## src/rtl/serial_add_sub_if.sv

```systemverilog
// Start/busy/done handshake bundle for the bit-serial adder/subtractor.
// SERIAL_AS_OVF_EN adds the signed-overflow flag to the bundle.
interface serial_add_sub_if #(
    parameter int WIDTH = 8
);
    logic             start;
    logic             mode;
    logic [WIDTH-1:0] a;
    logic [WIDTH-1:0] b;
    logic             busy;
    logic             done;
    logic [WIDTH-1:0] result;
    logic             cout;
`ifdef SERIAL_AS_OVF_EN
    logic             ovf;

    modport master (output start, mode, a, b, input busy, done, result, cout, ovf);
    modport slave  (input start, mode, a, b, output busy, done, result, cout, ovf);
`else
    modport master (output start, mode, a, b, input busy, done, result, cout);
    modport slave  (input start, mode, a, b, output busy, done, result, cout);
`endif
endinterface

```

## src/rtl/serial_add_sub.sv

```systemverilog
// Bit-serial adder/subtractor: one full-adder/subtractor slice, LSB first, one bit per clock.
// Optional signed overflow output enabled by SERIAL_AS_OVF_EN.
//
// state | meaning
// IDLE  | waiting for start; result/cout hold the last answer
// RUN   | one operand bit processed per edge, result shifts in from the MSB side
// DONE  | one-cycle done pulse; start here begins the next op back-to-back
module serial_add_sub #(
    parameter  int WIDTH = 8,
    localparam int CNT_W = $clog2(WIDTH + 1)
) (
    input  logic               clk,
    input  logic               rst_n,
    serial_add_sub_if.slave    bus
);

    typedef enum logic [1:0] {
        ST_IDLE = 2'd0,
        ST_RUN  = 2'd1,
        ST_DONE = 2'd2
    } state_t;

    localparam logic [CNT_W-1:0] LAST_BIT = CNT_W'(WIDTH - 1);

    state_t             state_q, state_d;
    logic [WIDTH-1:0]   a_q, a_d;
    logic [WIDTH-1:0]   b_q, b_d;
    logic               mode_q, mode_d;
    logic [CNT_W-1:0]   cnt_q, cnt_d;
    logic               carry_q, carry_d;
    logic [WIDTH-1:0]   result_q, result_d;
    logic               cout_q, cout_d;
`ifdef SERIAL_AS_OVF_EN
    logic               ovf_q, ovf_d;
`endif

    logic bit_a;
    logic bit_b;
    logic sum_bit;
    logic carry_nxt;

    // Operands shift right so the current bit is always at position 0.
    always_comb begin
        bit_a     = a_q[0];
        bit_b     = b_q[0];
        sum_bit   = bit_a ^ bit_b ^ carry_q;
        if (mode_q)
            carry_nxt = (~bit_a & bit_b) | (~bit_a & carry_q) | (bit_b & carry_q);
        else
            carry_nxt = (bit_a & bit_b) | (bit_a & carry_q) | (bit_b & carry_q);
    end

    always_comb begin
        state_d  = state_q;
        a_d      = a_q;
        b_d      = b_q;
        mode_d   = mode_q;
        cnt_d    = cnt_q;
        carry_d  = carry_q;
        result_d = result_q;
        cout_d   = cout_q;
`ifdef SERIAL_AS_OVF_EN
        ovf_d    = ovf_q;
`endif
        case (state_q)
            ST_IDLE, ST_DONE: begin
                state_d = ST_IDLE;
                if (bus.start) begin
                    state_d = ST_RUN;
                    a_d     = bus.a;
                    b_d     = bus.b;
                    mode_d  = bus.mode;
                    carry_d = 1'b0;
                    cnt_d   = '0;
                end
            end
            ST_RUN: begin
                result_d = {sum_bit, result_q[WIDTH-1:1]};
                a_d      = a_q >> 1;
                b_d      = b_q >> 1;
                carry_d  = carry_nxt;
                cnt_d    = cnt_q + CNT_W'(1);
                if (cnt_q == LAST_BIT) begin
                    state_d = ST_DONE;
                    cout_d  = carry_nxt;
`ifdef SERIAL_AS_OVF_EN
                    // On the last edge bit_a/bit_b are the operand sign bits.
                    if (mode_q)
                        ovf_d = (bit_a != bit_b) && (sum_bit != bit_a);
                    else
                        ovf_d = (bit_a == bit_b) && (sum_bit != bit_a);
`endif
                end
            end
            default: state_d = ST_IDLE;
        endcase
    end

    always_ff @(posedge clk) begin
        if (!rst_n) begin
            state_q  <= ST_IDLE;
            a_q      <= '0;
            b_q      <= '0;
            mode_q   <= 1'b0;
            cnt_q    <= '0;
            carry_q  <= 1'b0;
            result_q <= '0;
            cout_q   <= 1'b0;
`ifdef SERIAL_AS_OVF_EN
            ovf_q    <= 1'b0;
`endif
        end else begin
            state_q  <= state_d;
            a_q      <= a_d;
            b_q      <= b_d;
            mode_q   <= mode_d;
            cnt_q    <= cnt_d;
            carry_q  <= carry_d;
            result_q <= result_d;
            cout_q   <= cout_d;
`ifdef SERIAL_AS_OVF_EN
            ovf_q    <= ovf_d;
`endif
        end
    end

    assign bus.busy   = (state_q == ST_RUN);
    assign bus.done   = (state_q == ST_DONE);
    assign bus.result = result_q;
    assign bus.cout   = cout_q;
`ifdef SERIAL_AS_OVF_EN
    assign bus.ovf    = ovf_q;
`endif

endmodule
```

## src/flat_wrapper.sv

```systemverilog
// flat-port wrapper written by rule: the top's interface ports become plain ports
module serial_add_sub_flat 
#(
    parameter  int WIDTH = 8,
    localparam int CNT_W = $clog2(WIDTH + 1)
)
  (clk, rst_n, bus_start, bus_mode, bus_a, bus_b, bus_busy, bus_done, bus_result, bus_cout);
  serial_add_sub_if #(.WIDTH(WIDTH)) bus_i ();
  input  logic clk;
  input  logic rst_n;
  input wire logic [$bits(bus_i.start)-1:0] bus_start;
  input wire logic [$bits(bus_i.mode)-1:0] bus_mode;
  input wire logic [$bits(bus_i.a)-1:0] bus_a;
  input wire logic [$bits(bus_i.b)-1:0] bus_b;
  output wire logic [$bits(bus_i.busy)-1:0] bus_busy;
  output wire logic [$bits(bus_i.done)-1:0] bus_done;
  output wire logic [$bits(bus_i.result)-1:0] bus_result;
  output wire logic [$bits(bus_i.cout)-1:0] bus_cout;
  assign bus_i.start = bus_start;
  assign bus_i.mode = bus_mode;
  assign bus_i.a = bus_a;
  assign bus_i.b = bus_b;
  assign bus_busy = bus_i.busy;
  assign bus_done = bus_i.done;
  assign bus_result = bus_i.result;
  assign bus_cout = bus_i.cout;
  serial_add_sub #(.WIDTH(WIDTH)) u_core (.clk(clk), .rst_n(rst_n), .bus(bus_i));
endmodule
```

## config.mk

```make
export PLATFORM = asap7
export DESIGN_NAME = serial_add_sub_flat
export DESIGN_NICKNAME = d
export VERILOG_FILES = /design/src/rtl/serial_add_sub_if.sv /design/src/rtl/serial_add_sub.sv /design/src/flat_wrapper.sv
export SDC_FILE = /design/constraint.sdc
export NUM_CORES = 1
export LEC_CHECK = 0
export ABC_AREA = 0
export BUFFER_PORTS_ARGS = -buffer_cell BUFx3_ASAP7_75t_R
export CAP_MARGIN = 20
export CORE_MARGIN = 1
export CORE_UTILIZATION = 29
export CORNER = TC
export CTS_BUF_LIST = BUFx8_ASAP7_75t_R
export CTS_CLUSTER_DIAMETER = 8
export DETAILED_ROUTE_END_ITERATION = 8
export PLACE_DENSITY = 0.48
export SYNTH_ARGS = -nofsm -noshare
export SYNTH_HDL_FRONTEND = slang
export SYNTH_SLANG_ARGS = --single-unit
```

## constraint.sdc

```tcl
# times in ps, capacitances in fF
create_clock -name clk -period 240 [get_ports clk]
set_input_delay 24 -clock clk [delete_from_list [all_inputs] [get_ports clk]]
set_output_delay 24 -clock clk [all_outputs]
set_load 2 [all_outputs]
```

Yosys cells after proc, flatten, opt, wreduce, memory -nomap -nowiden
Cells that the tools add are included.
- multiplexer cells: 12
- eq/ne operators: 5
- reductions and logical operators: 6
- bitwise logic cells: 12
- add/subtract/negate cells: 1
- operators by type and width (operator ; count):
    $pmux W8 S2 ; 2
    $mux W8 ; 2
    $pmux W4 S2 ; 1
    $reduce_and A2 Y1 ; 3
    $and A1 B1 Y1 ; 5
    $add A4 B1 Y4 const B ; 1
    $eq A4 B3 Y1 const B ; 1
    $mux W4 ; 1
    $or A1 B1 Y1 ; 4
    $pmux W2 S2 ; 1
    $mux W1 ; 3
    $eq A2 B1 Y1 const B ; 1
    $eq A2 B2 Y1 const B ; 1
    $logic_not A2 Y1 ; 1
    $mux W2 ; 1
    $ne A2 B1 Y1 const B ; 1
    $ne A2 B2 Y1 const B ; 1
    $pmux W1 S2 ; 1
    $reduce_bool A2 Y1 ; 1
    $reduce_or A2 Y1 ; 1
    $xor A1 B1 Y1 ; 2
    $not A1 Y1 ; 1
- flip-flop bits (word level): 33
- output and inout bits: 11

Logic depth before layout (Yosys ltp)
Gate-level depths: netlist of the first run.
- depth after elaboration: 6
- depth in mapped cells: 6

Least setup slack after synthesis of the first run
Ideal clock, no wire load.
- kind: register to register
- start: register u_core.state_q[0]
- end: register u_core.a_q[7]
- path slack: 11.0 ps
- stages on the path, launching flop included: 7
- path buffers: 2
- data arrival time: 213.8 ps
- data required time: 224.9 ps
- path through: DFFHQNx1 -> AND2x4 -> AO21x1 -> BUFx6f -> BUFx12f -> OAI22x1 -> AND2x4
- cells in the longest elaborated chain, start to end: 4
- ends and longest elaborated chain (element ; line ; source):
    start, declared ; serial_add_sub.sv:25 ; state_t state_q, state_d;
    start signal, assigned ; serial_add_sub.sv:113 ; state_q <= state_d;
    $eq A2 B2 Y1 / $logic_not A2 Y1 (equally long branches) ; serial_add_sub.sv:65 ; case (state_q)
    $reduce_or A2 Y1 ; serial_add_sub.sv:65 ;
    $ne A2 B2 Y1 (no line) / $reduce_bool A2 Y1 (equally long branches) ; - ;
    $reduce_and A2 Y1 (no line) ; - ;
    end signal, assigned ; serial_add_sub.sv:102 ; a_q <= '0;
    end signal, assigned ; serial_add_sub.sv:114 ; a_q <= a_d;
    end, declared ; serial_add_sub.sv:26 ; logic [WIDTH-1:0] a_q, a_d;
Parallel ways exist; a longest one is shown, timed or not.
A chain may end at the register's enable or synchronous reset.

Worst setup path after layout of the first run
- start: register u_core.state_q[0]
- end: output bus_busy
- cells in the longest elaborated chain, start to end: 1
- ends and longest elaborated chain (element ; line ; source):
    $eq A2 B1 Y1 ; serial_add_sub.sv:127 ; assign bus.busy = (state_q == ST_RUN);
    end, declared ; flat_wrapper.sv:15 ; output wire logic [$bits(bus_i.busy)-1:0] bus_busy;
No other way between the ends.

==> flow_summary.json, run 1 <==
{
  "cts_tree": "done",
  "clk_pin_slew_ps": 14,
  "grtUsageTotal_pct": 5.05,
  "drc_errors": 0,
  "combinationalPowerShare_pct": 18.2,
  "drive_above_1_share_pct": 41.5,
  "p_int_mw": 0.289,
  "hold_path.class": "in -> reg",
  "via_per_inst": 5.93,
  "outcome": "completed",
  "fmax_mhz": 4610,
  "cts_setup_buffers": 0,
  "seq_area_frac_synth_pct": 43.7,
  "rsz0062_at_grt": "no",
  "clock_power_share_pct": 34.1,
  "synth_compound_area_share_pct": 27.1,
  "grt_max_degree": 34,
  "endpoint_kind": "output port",
  "synthTopCellsByArea": "DFFHQNx1 (44%), OA21x2 (7.9%), AO32x1 (7.4%)",
  "overflow": 0,
  "synth_xor_xnor_area_share_pct": 2.19,
  "yosysTopAreaCellShare_pct": 43.7,
  "drt_iter0_markers": 34,
  "cts.sinks": 33,
  "avgSynthCellArea_um2": 0.130,
  "pin_count": 31,
  "power.switching_mw": 0.0979,
  "clk_latency_ps": 47,
  "wirelength_um": 438,
  "via_count": 1584,
  "maxSlewHeadroom_pct": 74.4,
  "crit_required_ps": 216,
  "place_congestion": 0.517,
  "cts_max_level": 2,
  "fin_hold_ws_ps": 8.87,
  "synth.cell_area_um2": 22.0,
  "synth_comb_area_leader": "compound AO/OA/AOI/OAI gates",
  "die_h_um": 10.7,
  "fp.dieArea_um2": 115,
  "yosys_register_bits": 33,
  "clockRootBuffer": "BUFx8",
  "syn_inst": 169,
  "switching_share_pct": 25.3,
  "ir_drop_v": 0.00293,
  "cts_buffers": 5,
  "synth-simple-area-share_pct": 15.4,
  "cts_hold_buffers": 0,
  "clock_skew_ps": 1.96,
  "setup-tns-final_ps": 0,
  "arrival_ps": 193,
  "cts-resized-gates": 0,
  "powerDensity_mw_per_mm2": 14200,
  "numPortBuffers": 30,
  "period_share_pct": 90.3,
  "place_inst": 259,
  "num_rows": 31,
  "seqPwrFrac_pct": 47.8,
  "area_delta_synth_final_pct": 23.5,
  "utilization_pct": 37.6,
  "slew_violations": 0,
  "crit_fanout": 5,
  "power.leakage_nw": 24.2,
  "startpoint_type": "flip-flop",
  "synth_fa_ha_area_share_pct": 0.596,
  "detail_route.first_pass.iterations": 2,
  "ant_nets": 0,
  "worst_slew_pin_slew_ps": 81.9,
  "mostFrequentLayoutCells": "BUFx3 (38), DFFHQNx1 (33), INVx1 (31)",
  "ys_types": 26,
  "antenna_cells": 0,
  "cap_violations": 0,
  "routedWlPerCell_um": 1.64,
  "yosys_warnings": 1,
  "hold_viol": 0,
  "layout.nets": 224,
  "initial_core_util_pct": 30.4,
  "finalSetupViolCount": 0,
  "grt_pass1_wl_um": 726,
  "crit_type": "reg -> out",
  "die_width_um": 10.7,
  "hpwl_um": 311,
  "period_needed_ps": 217,
  "syn_nets": 189,
  "cts_buffer_depth": 2,
  "synth_area_leader_cell": "DFFHQNx1",
  "fin_total_pwr_mw": 0.387,
  "mostFrequentLayoutCell": "BUFx3",
  "final_cells": 267,
  "grt_pass1_vias": 1646,
  "core_um2": 72.3
}
worst max-delay path, cell delays in order (launching register included):
cell and delay [ps]:
DFFHQNx1 71, INVx3 17, NAND2x1 19, INVx2 17, BUFx3 23
routing by layer:
| metal | GRT usage [%] | wire [um] |
|---|---|---|
| M3 | 9.92 | 209 |
| M2 | 10.6 | 179 |
| M7 | 0 | 0 |
| M5 | 1.88 | 18 |
| M6 | 0 | 0 |
| M4 | 2.24 | 32 |
sequential cells by signal, indices dropped and copies added (netlist names):
name / count
u_core.cnt_q: 4
u_core.bus.result: 8
u_core.state_q: 2
u_core.carry_q: 1
u_core.b_q: 8
u_core.a_q: 8
u_core.bus.cout: 1
u_core.mode_q: 1
synth_stat cells:
cell      instances
BUFx2             8
AOI21x1           1
INVx2             1
OAI22x1           3
INVx1            30
NOR2x1           16
OA21x2           17
XNOR2x2           2
XOR2x2            1
DFFHQNx1         33
OA211x2          10
AND2x2            3
AND3x1            2
OR3x1             2
AND5x1            1
MAJx2             1
OR5x1             1
AO21x1           10
INVx3             1
AND4x1            1
BUFx6f            1
AO32x1           14
AND2x4            4
NAND2x1           4
OR4x1             1
BUFx12f           1
power groups by stage:
| stage | Clock (mW) | Combinational [mW] | Sequential, mW |
|---|---|---|---|
| floorplan | 0 | 0.0543 | 0.189 |
| global placement | 0 | 0.0700 | 0.190 |
| detailed placement | 0 | 0.0707 | 0.190 |
| CTS | 0.133 | 0.0710 | 0.185 |
| global route | 0.139 | 0.0740 | 0.185 |
| finish | 0.132 | 0.0704 | 0.185 |
logic make-up (layout without fill, tap and decap cells):
group           after synthesis  count (layout)
xor+xnor                      3               3
simple gates                 35              35
flops                        33              33
buf+inv                      42              78
compound gates               55              55
fa+ha+maj                     1               1
final timing paths:
path                                        start              to  slack (ps)  depth (start not counted)
worst max-delay path            u_core.state_q[0]        bus_busy          23                          4
worst min-delay path                     bus_mode   u_core.mode_q           9                          2
worst max register to register  u_core.state_q[0]  u_core.carry_q          27                          5
worst min register to register      u_core.b_q[7]   u_core.b_q[7]          70                          2
per-stage QoR:
stage                     setup WS (ps)  cell area (um^2)
final                              23.2              27.2
after global placement             24.7              26.2
after floorplan                    11.0              22.0
after global routing               17.2              27.2
after CTS                          22.3              27.2
after detailed placement           22.6              26.2
layout make-up:
cell class	count	area [um^2]
Clock inverter	3	0.160
Timing Repair Buffer	38	3.32
Sequential cell	33	9.62
Inverter	32	1.44
Multi-Input combinational cell	94	9.96
Tap cell	62	1.81
Clock buffer	5	0.875
Fill cell	397	45.1
Power figures use the tool's default switching activity.
==> run 2: changes to the inputs <==
- ABC_AREA: 0 -> unset
- BUFFER_PORTS_ARGS: -buffer_cell BUFx3_ASAP7_75t_R -> unset
- DONT_BUFFER_PORTS: unset -> 1
- PLACE_DENSITY: 0.48 -> 0.44
- SETUP_SLACK_MARGIN: unset -> 30.0
==> flow_summary.json, run 2 (synthesis results as in run 1) <==
{
  "outcome": "finished with violations",
  "violations": "negative hold slack",
  "powerDensity_mw_per_mm2": 14600,
  "endpoint_kind": "flip-flop",
  "wirelength_um": 442,
  "area_delta_synth_final_pct": 19.1,
  "rsz0062_at_grt": "yes",
  "clk_latency_ps": 47,
  "die_width_um": 10.7,
  "ir_drop_v": 0.00290,
  "initial_core_util_pct": 30.4,
  "period_needed_ps": 211,
  "mostFrequentLayoutCells": "INVx1 (32), DFFHQNx1 (32), OA21x2 (17)",
  "fin_area_um2": 26.2,
  "hold_viol": 19,
  "period_share_pct": 88.0,
  "crit_top_cell": "AND2x4",
  "cpLargestDelayFamily": "flip-flops",
  "fin_ws_ps": 28.8,
  "hpwl_um": 306,
  "setup-tns-final_ps": 0,
  "startpoint_type": "flip-flop",
  "power.leakage_nw": 23.0,
  "r2r_end": "u_core.b_q[7]",
  "min_from": "rst_n",
  "cts.sinks": 33,
  "critPathBufInv": 1,
  "maxSlewHeadroom_pct": 80.7,
  "hold_path.class": "in -> reg",
  "overflow": 0,
  "grt_pass1_wl_um": 713,
  "via_count": 1520,
  "grtUsageTotal_pct": 5.00,
  "via_per_inst": 5.91,
  "cts_buffer_depth": 2,
  "fin_hold_ws_ps": -21.6,
  "detail_route.first_pass.iterations": 2,
  "worst_slew_pin_slew_ps": 61.8,
  "crit_fanout": 6,
  "cp-startpoint": "u_core.state_q[0]",
  "drive_above_1_share_pct": 39.0,
  "rr_worst_depth": 5,
  "antenna_cells": 0,
  "pin_count": 31,
  "core_um2": 72.3,
  "postPlaceCellArea_um2": 23.7,
  "reg2reg_slack_ps": 29,
  "crit_type": "reg -> reg",
  "hold_end": "u_core.cnt_q[2]",
  "routedWlPerCell_um": 1.72,
  "timing.critical_path.slowest_stage_cell": "DFFHQNx2",
  "r2r_start": "u_core.state_q[0]",
  "ant_nets": 0,
  "grt_pass1_vias": 1515,
  "cap_violations": 0,
  "die_h_um": 10.7,
  "crit_required_ps": 275,
  "drc_errors": 0,
  "fin_total_pwr_mw": 0.382,
  "num_rows": 31,
  "numPortBuffers": 0,
  "fmax_mhz": 4740,
  "finalSetupViolCount": 0,
  "slew_violations": 0,
  "clk_pin_slew_ps": 15,
  "hold_path_depth": 1,
  "clockRootBuffer": "BUFx8",
  "clock_skew_ps": 2.40,
  "place_congestion": 0.515,
  "drt_iter0_markers": 26,
  "cts_max_level": 2,
  "cts_tree": "done",
  "cts_buffers": 5,
  "pre_cts_slack_ps": 19.0,
  "cp_cell_sequence": "AND2x4, AO21x2, BUFx6f, OAI22x1, AND2x4",
  "layout.nets": 214,
  "arrival_ps": 246,
  "cts_hold_buffers": 15,
  "grt_max_degree": 34,
  "slowest_delay_ps": 69,
  "fp.dieArea_um2": 115
}
## run 2: cell types whose count changed in the layout (fill, tap and decap cells not counted), sizes merged
cell,before,now
BUF,43,33
## run 2: what timing repair did
action / 4_1_cts / 5_1_grt
resized for setup: 1 / 2
pin swaps: 0 / 1
hold endpoints to repair: 32 / 19
gates cloned: 0 / 1
setup buffers: 3 / 0
endpoints found under the setup margin: 17 / 10
## run 2: power breakdown
group	leakage, nW	switching, mW	total, mW	internal (mW)
sequential	7.43	0.00690	0.185	0.178
clock	1.35	0.0590	0.133	0.0743
combinational	14.3	0.0295	0.0637	0.0342
## run 2: per-stage QoR
stage	utilization (%)	hold WS [ps]	instances
floorplan	-	43.4	169
global placement	32.8	31.7	230
detailed placement	32.8	30.6	230
CTS	36.1	-21.0	256
global route	36.3	-21.9	257
finish	36.3	-21.6	257
## run 2: per-layer routing
| metal | wire (um) | GRT usage, % | up-vias |
|---|---|---|---|
| M1 | - | - | 625 |
| M2 | 168 | 10.5 | 805 |
| M3 | 212 | 9.70 | 69 |
| M4 | 41 | 2.42 | 21 |
| M5 | 20 | 1.88 | 0 |
| M6 | 0 | 0 | 0 |
| M7 | 0 | 0 | - |
## run 2: worst max path at each step
stage | slack (ps) | endpoint | cells after the start
after global routing | 26 | u_core.b_q[7] | 5
after detailed placement | 19 | u_core.a_q[3] | 5
after global placement | 24 | u_core.b_q[4] | 5
after CTS | 30 | u_core.b_q[7] | 5
final | 29 | u_core.b_q[7] | 5
after floorplan | 15 | u_core.a_q[7] | 6
## run 2: layout make-up
class	count	area [um^2]
Timing Repair Buffer	28	2.32
Multi-Input combinational cell	94	9.97
Sequential cell	33	9.64
Tap cell	62	1.81
Fill cell	382	46.1
Inverter	32	1.44
Clock buffer	5	0.875
Clock inverter	3	0.175
==> run 3: changes to the inputs <==
- BUFFER_PORTS_ARGS: unset -> -buffer_cell BUFx3_ASAP7_75t_R
- DONT_BUFFER_PORTS: 1 -> unset
- PLACE_DENSITY: 0.44 -> 0.48
==> flow_summary.json, run 3 (synthesis results as in run 1) <==
{
  "pin_count": 31,
  "ir_drop_v": 0.00391,
  "die_width_um": 10.7,
  "detail_route.first_pass.iterations": 2,
  "drive_above_1_share_pct": 44.3,
  "routedWlPerCell_um": 1.59,
  "switching_share_pct": 24.2,
  "period_share_pct": 86.5,
  "cts_hold_buffers": 0,
  "core_um2": 72.3,
  "clock_power_share_pct": 35.5,
  "drc_errors": 0,
  "startpoint_type": "flip-flop",
  "finalSetupViolCount": 0,
  "place_inst": 258,
  "power.leakage_nw": 25.8,
  "fin_total_pwr_mw": 0.403,
  "clock_skew_ps": 2.25,
  "cts_buffers": 5,
  "final_cells": 272,
  "arrival_ps": 184,
  "m2_usage_pct": 9.65,
  "num_rows": 31,
  "grt_pass1_vias": 1559,
  "drt_iter0_markers": 40,
  "postPlaceCellArea_um2": 26.1,
  "crit_fanout": 4,
  "endpoint_kind": "output port",
  "slowest_delay_ps": 72,
  "cpLargestDelayFamily": "flip-flops",
  "hpwl_um": 303,
  "crit_type": "reg -> out",
  "antenna_cells": 0,
  "grtUsagem4_pct": 2.45,
  "area_delta_synth_final_pct": 28.0,
  "fin_area_um2": 28.2,
  "rsz0062_at_grt": "yes",
  "fp.dieArea_um2": 115,
  "hold_viol": 0,
  "grt_pass1_wl_um": 694,
  "clk_latency_ps": 47,
  "outcome": "completed",
  "multi_input_area_um2": 10.1,
  "cp_cell_sequence": "BUFx6f, AND2x2, BUFx3",
  "critPathBufInv": 2,
  "busiest_layer": "M2",
  "timing.critical_path.slowest_stage_cell": "DFFHQNx2",
  "clk_pin_slew_ps": 14,
  "hold_path.class": "in -> reg",
  "grt_max_degree": 34,
  "crit_required_ps": 216,
  "clockRootBuffer": "BUFx8",
  "slew_violations": 0,
  "numPortBuffers": 30,
  "period_needed_ps": 208,
  "use_m3_pct": 9.65,
  "powerDensity_mw_per_mm2": 14300,
  "combinationalPowerShare_pct": 18.6,
  "via_per_inst": 5.92,
  "p_int_mw": 0.306,
  "die_h_um": 10.7,
  "via_count": 1611,
  "worst_slew_pin_slew_ps": 84.2,
  "overflow": 0,
  "regArea_um2": 9.64,
  "mostFrequentLayoutCells": "BUFx3 (39), DFFHQNx1 (32), INVx1 (31)",
  "layout.nets": 229,
  "setup-tns-final_ps": 0,
  "grtUsageTotal_pct": 4.85,
  "maxSlewHeadroom_pct": 73.7,
  "cts_tree": "done",
  "ant_nets": 0,
  "cts.sinks": 33,
  "initial_core_util_pct": 30.4,
  "place_congestion": 0.509,
  "wirelength_um": 433,
  "fillers": 387,
  "seqPwrFrac_pct": 45.9,
  "cap_violations": 0,
  "mostFrequentLayoutCell": "BUFx3",
  "cts_buffer_depth": 2,
  "fmax_mhz": 4820,
  "cts_max_level": 2,
  "power.switching_mw": 0.0974
}
==> run 3: changes by cell type in the layout (fill, tap and decap cells not counted), sizes merged <==
cell	before	now
BUF	33	49
INV	35	34
==> run 3: stage by stage <==
step                      setup slack, ps  util [%]  hold slack (ps)
after floorplan                      15.1         -             43.4
after global placement               24.5      36.1             58.5
after detailed placement             22.4      36.1             58.5
after CTS                            29.6      38.4             7.42
after global routing                 27.3      39.0             6.50
final                                32.5      39.0             8.44
==> run 3: layer usage <==
| metal | share of wire (%) | up-vias | wire (um) |
|---|---|---|---|
| M5 | 3.7 | 0 | 16 |
| M1 | - | 655 | - |
| M2 | 40 | 868 | 173 |
| M7 | 0 | - | 0 |
| M4 | 7.9 | 22 | 34 |
| M6 | 0 | 0 | 0 |
| M3 | 48 | 66 | 208 |
==> run 3: layout make-up <==
cell class              count  share of cell area (%)
flip-flops and latches     33                    34.2
clock inverters             2                   0.310
multi-input cells          94                    36.0
repair buffers             43                    14.2
inverters                  32                    5.17
well taps                  62                    6.41
clock buffers               6                    3.72
==> run 3: power groups by stage <==
stage | Clock, mW | Sequential, mW | Combinational [mW]
after floorplan | 0 | 0.189 | 0.0543
after global placement | 0 | 0.190 | 0.0699
after detailed placement | 0 | 0.190 | 0.0704
after CTS | 0.146 | 0.185 | 0.0732
after global routing | 0.151 | 0.186 | 0.0786
final | 0.143 | 0.185 | 0.0748
==> run 3: what timing repair did <==
| action | CTS | global route |
|---|---|---|
| setup endpoints to repair | 6 | 5 |
| gates cloned | 0 | 1 |
| setup buffers | 5 | 0 |
| resized for setup | 1 | 5 |
==> run 3: final timing paths <==
path                                   startpoint       endpoint  slack [ps]  cells after the start
worst max-delay path            u_core.state_q[0]       bus_done          32                      3
worst min register to register      u_core.b_q[7]  u_core.b_q[7]          70                      2
worst min-delay path                     bus_mode  u_core.mode_q           8                      2
worst max register to register  u_core.state_q[0]  u_core.b_q[0]          33                      5
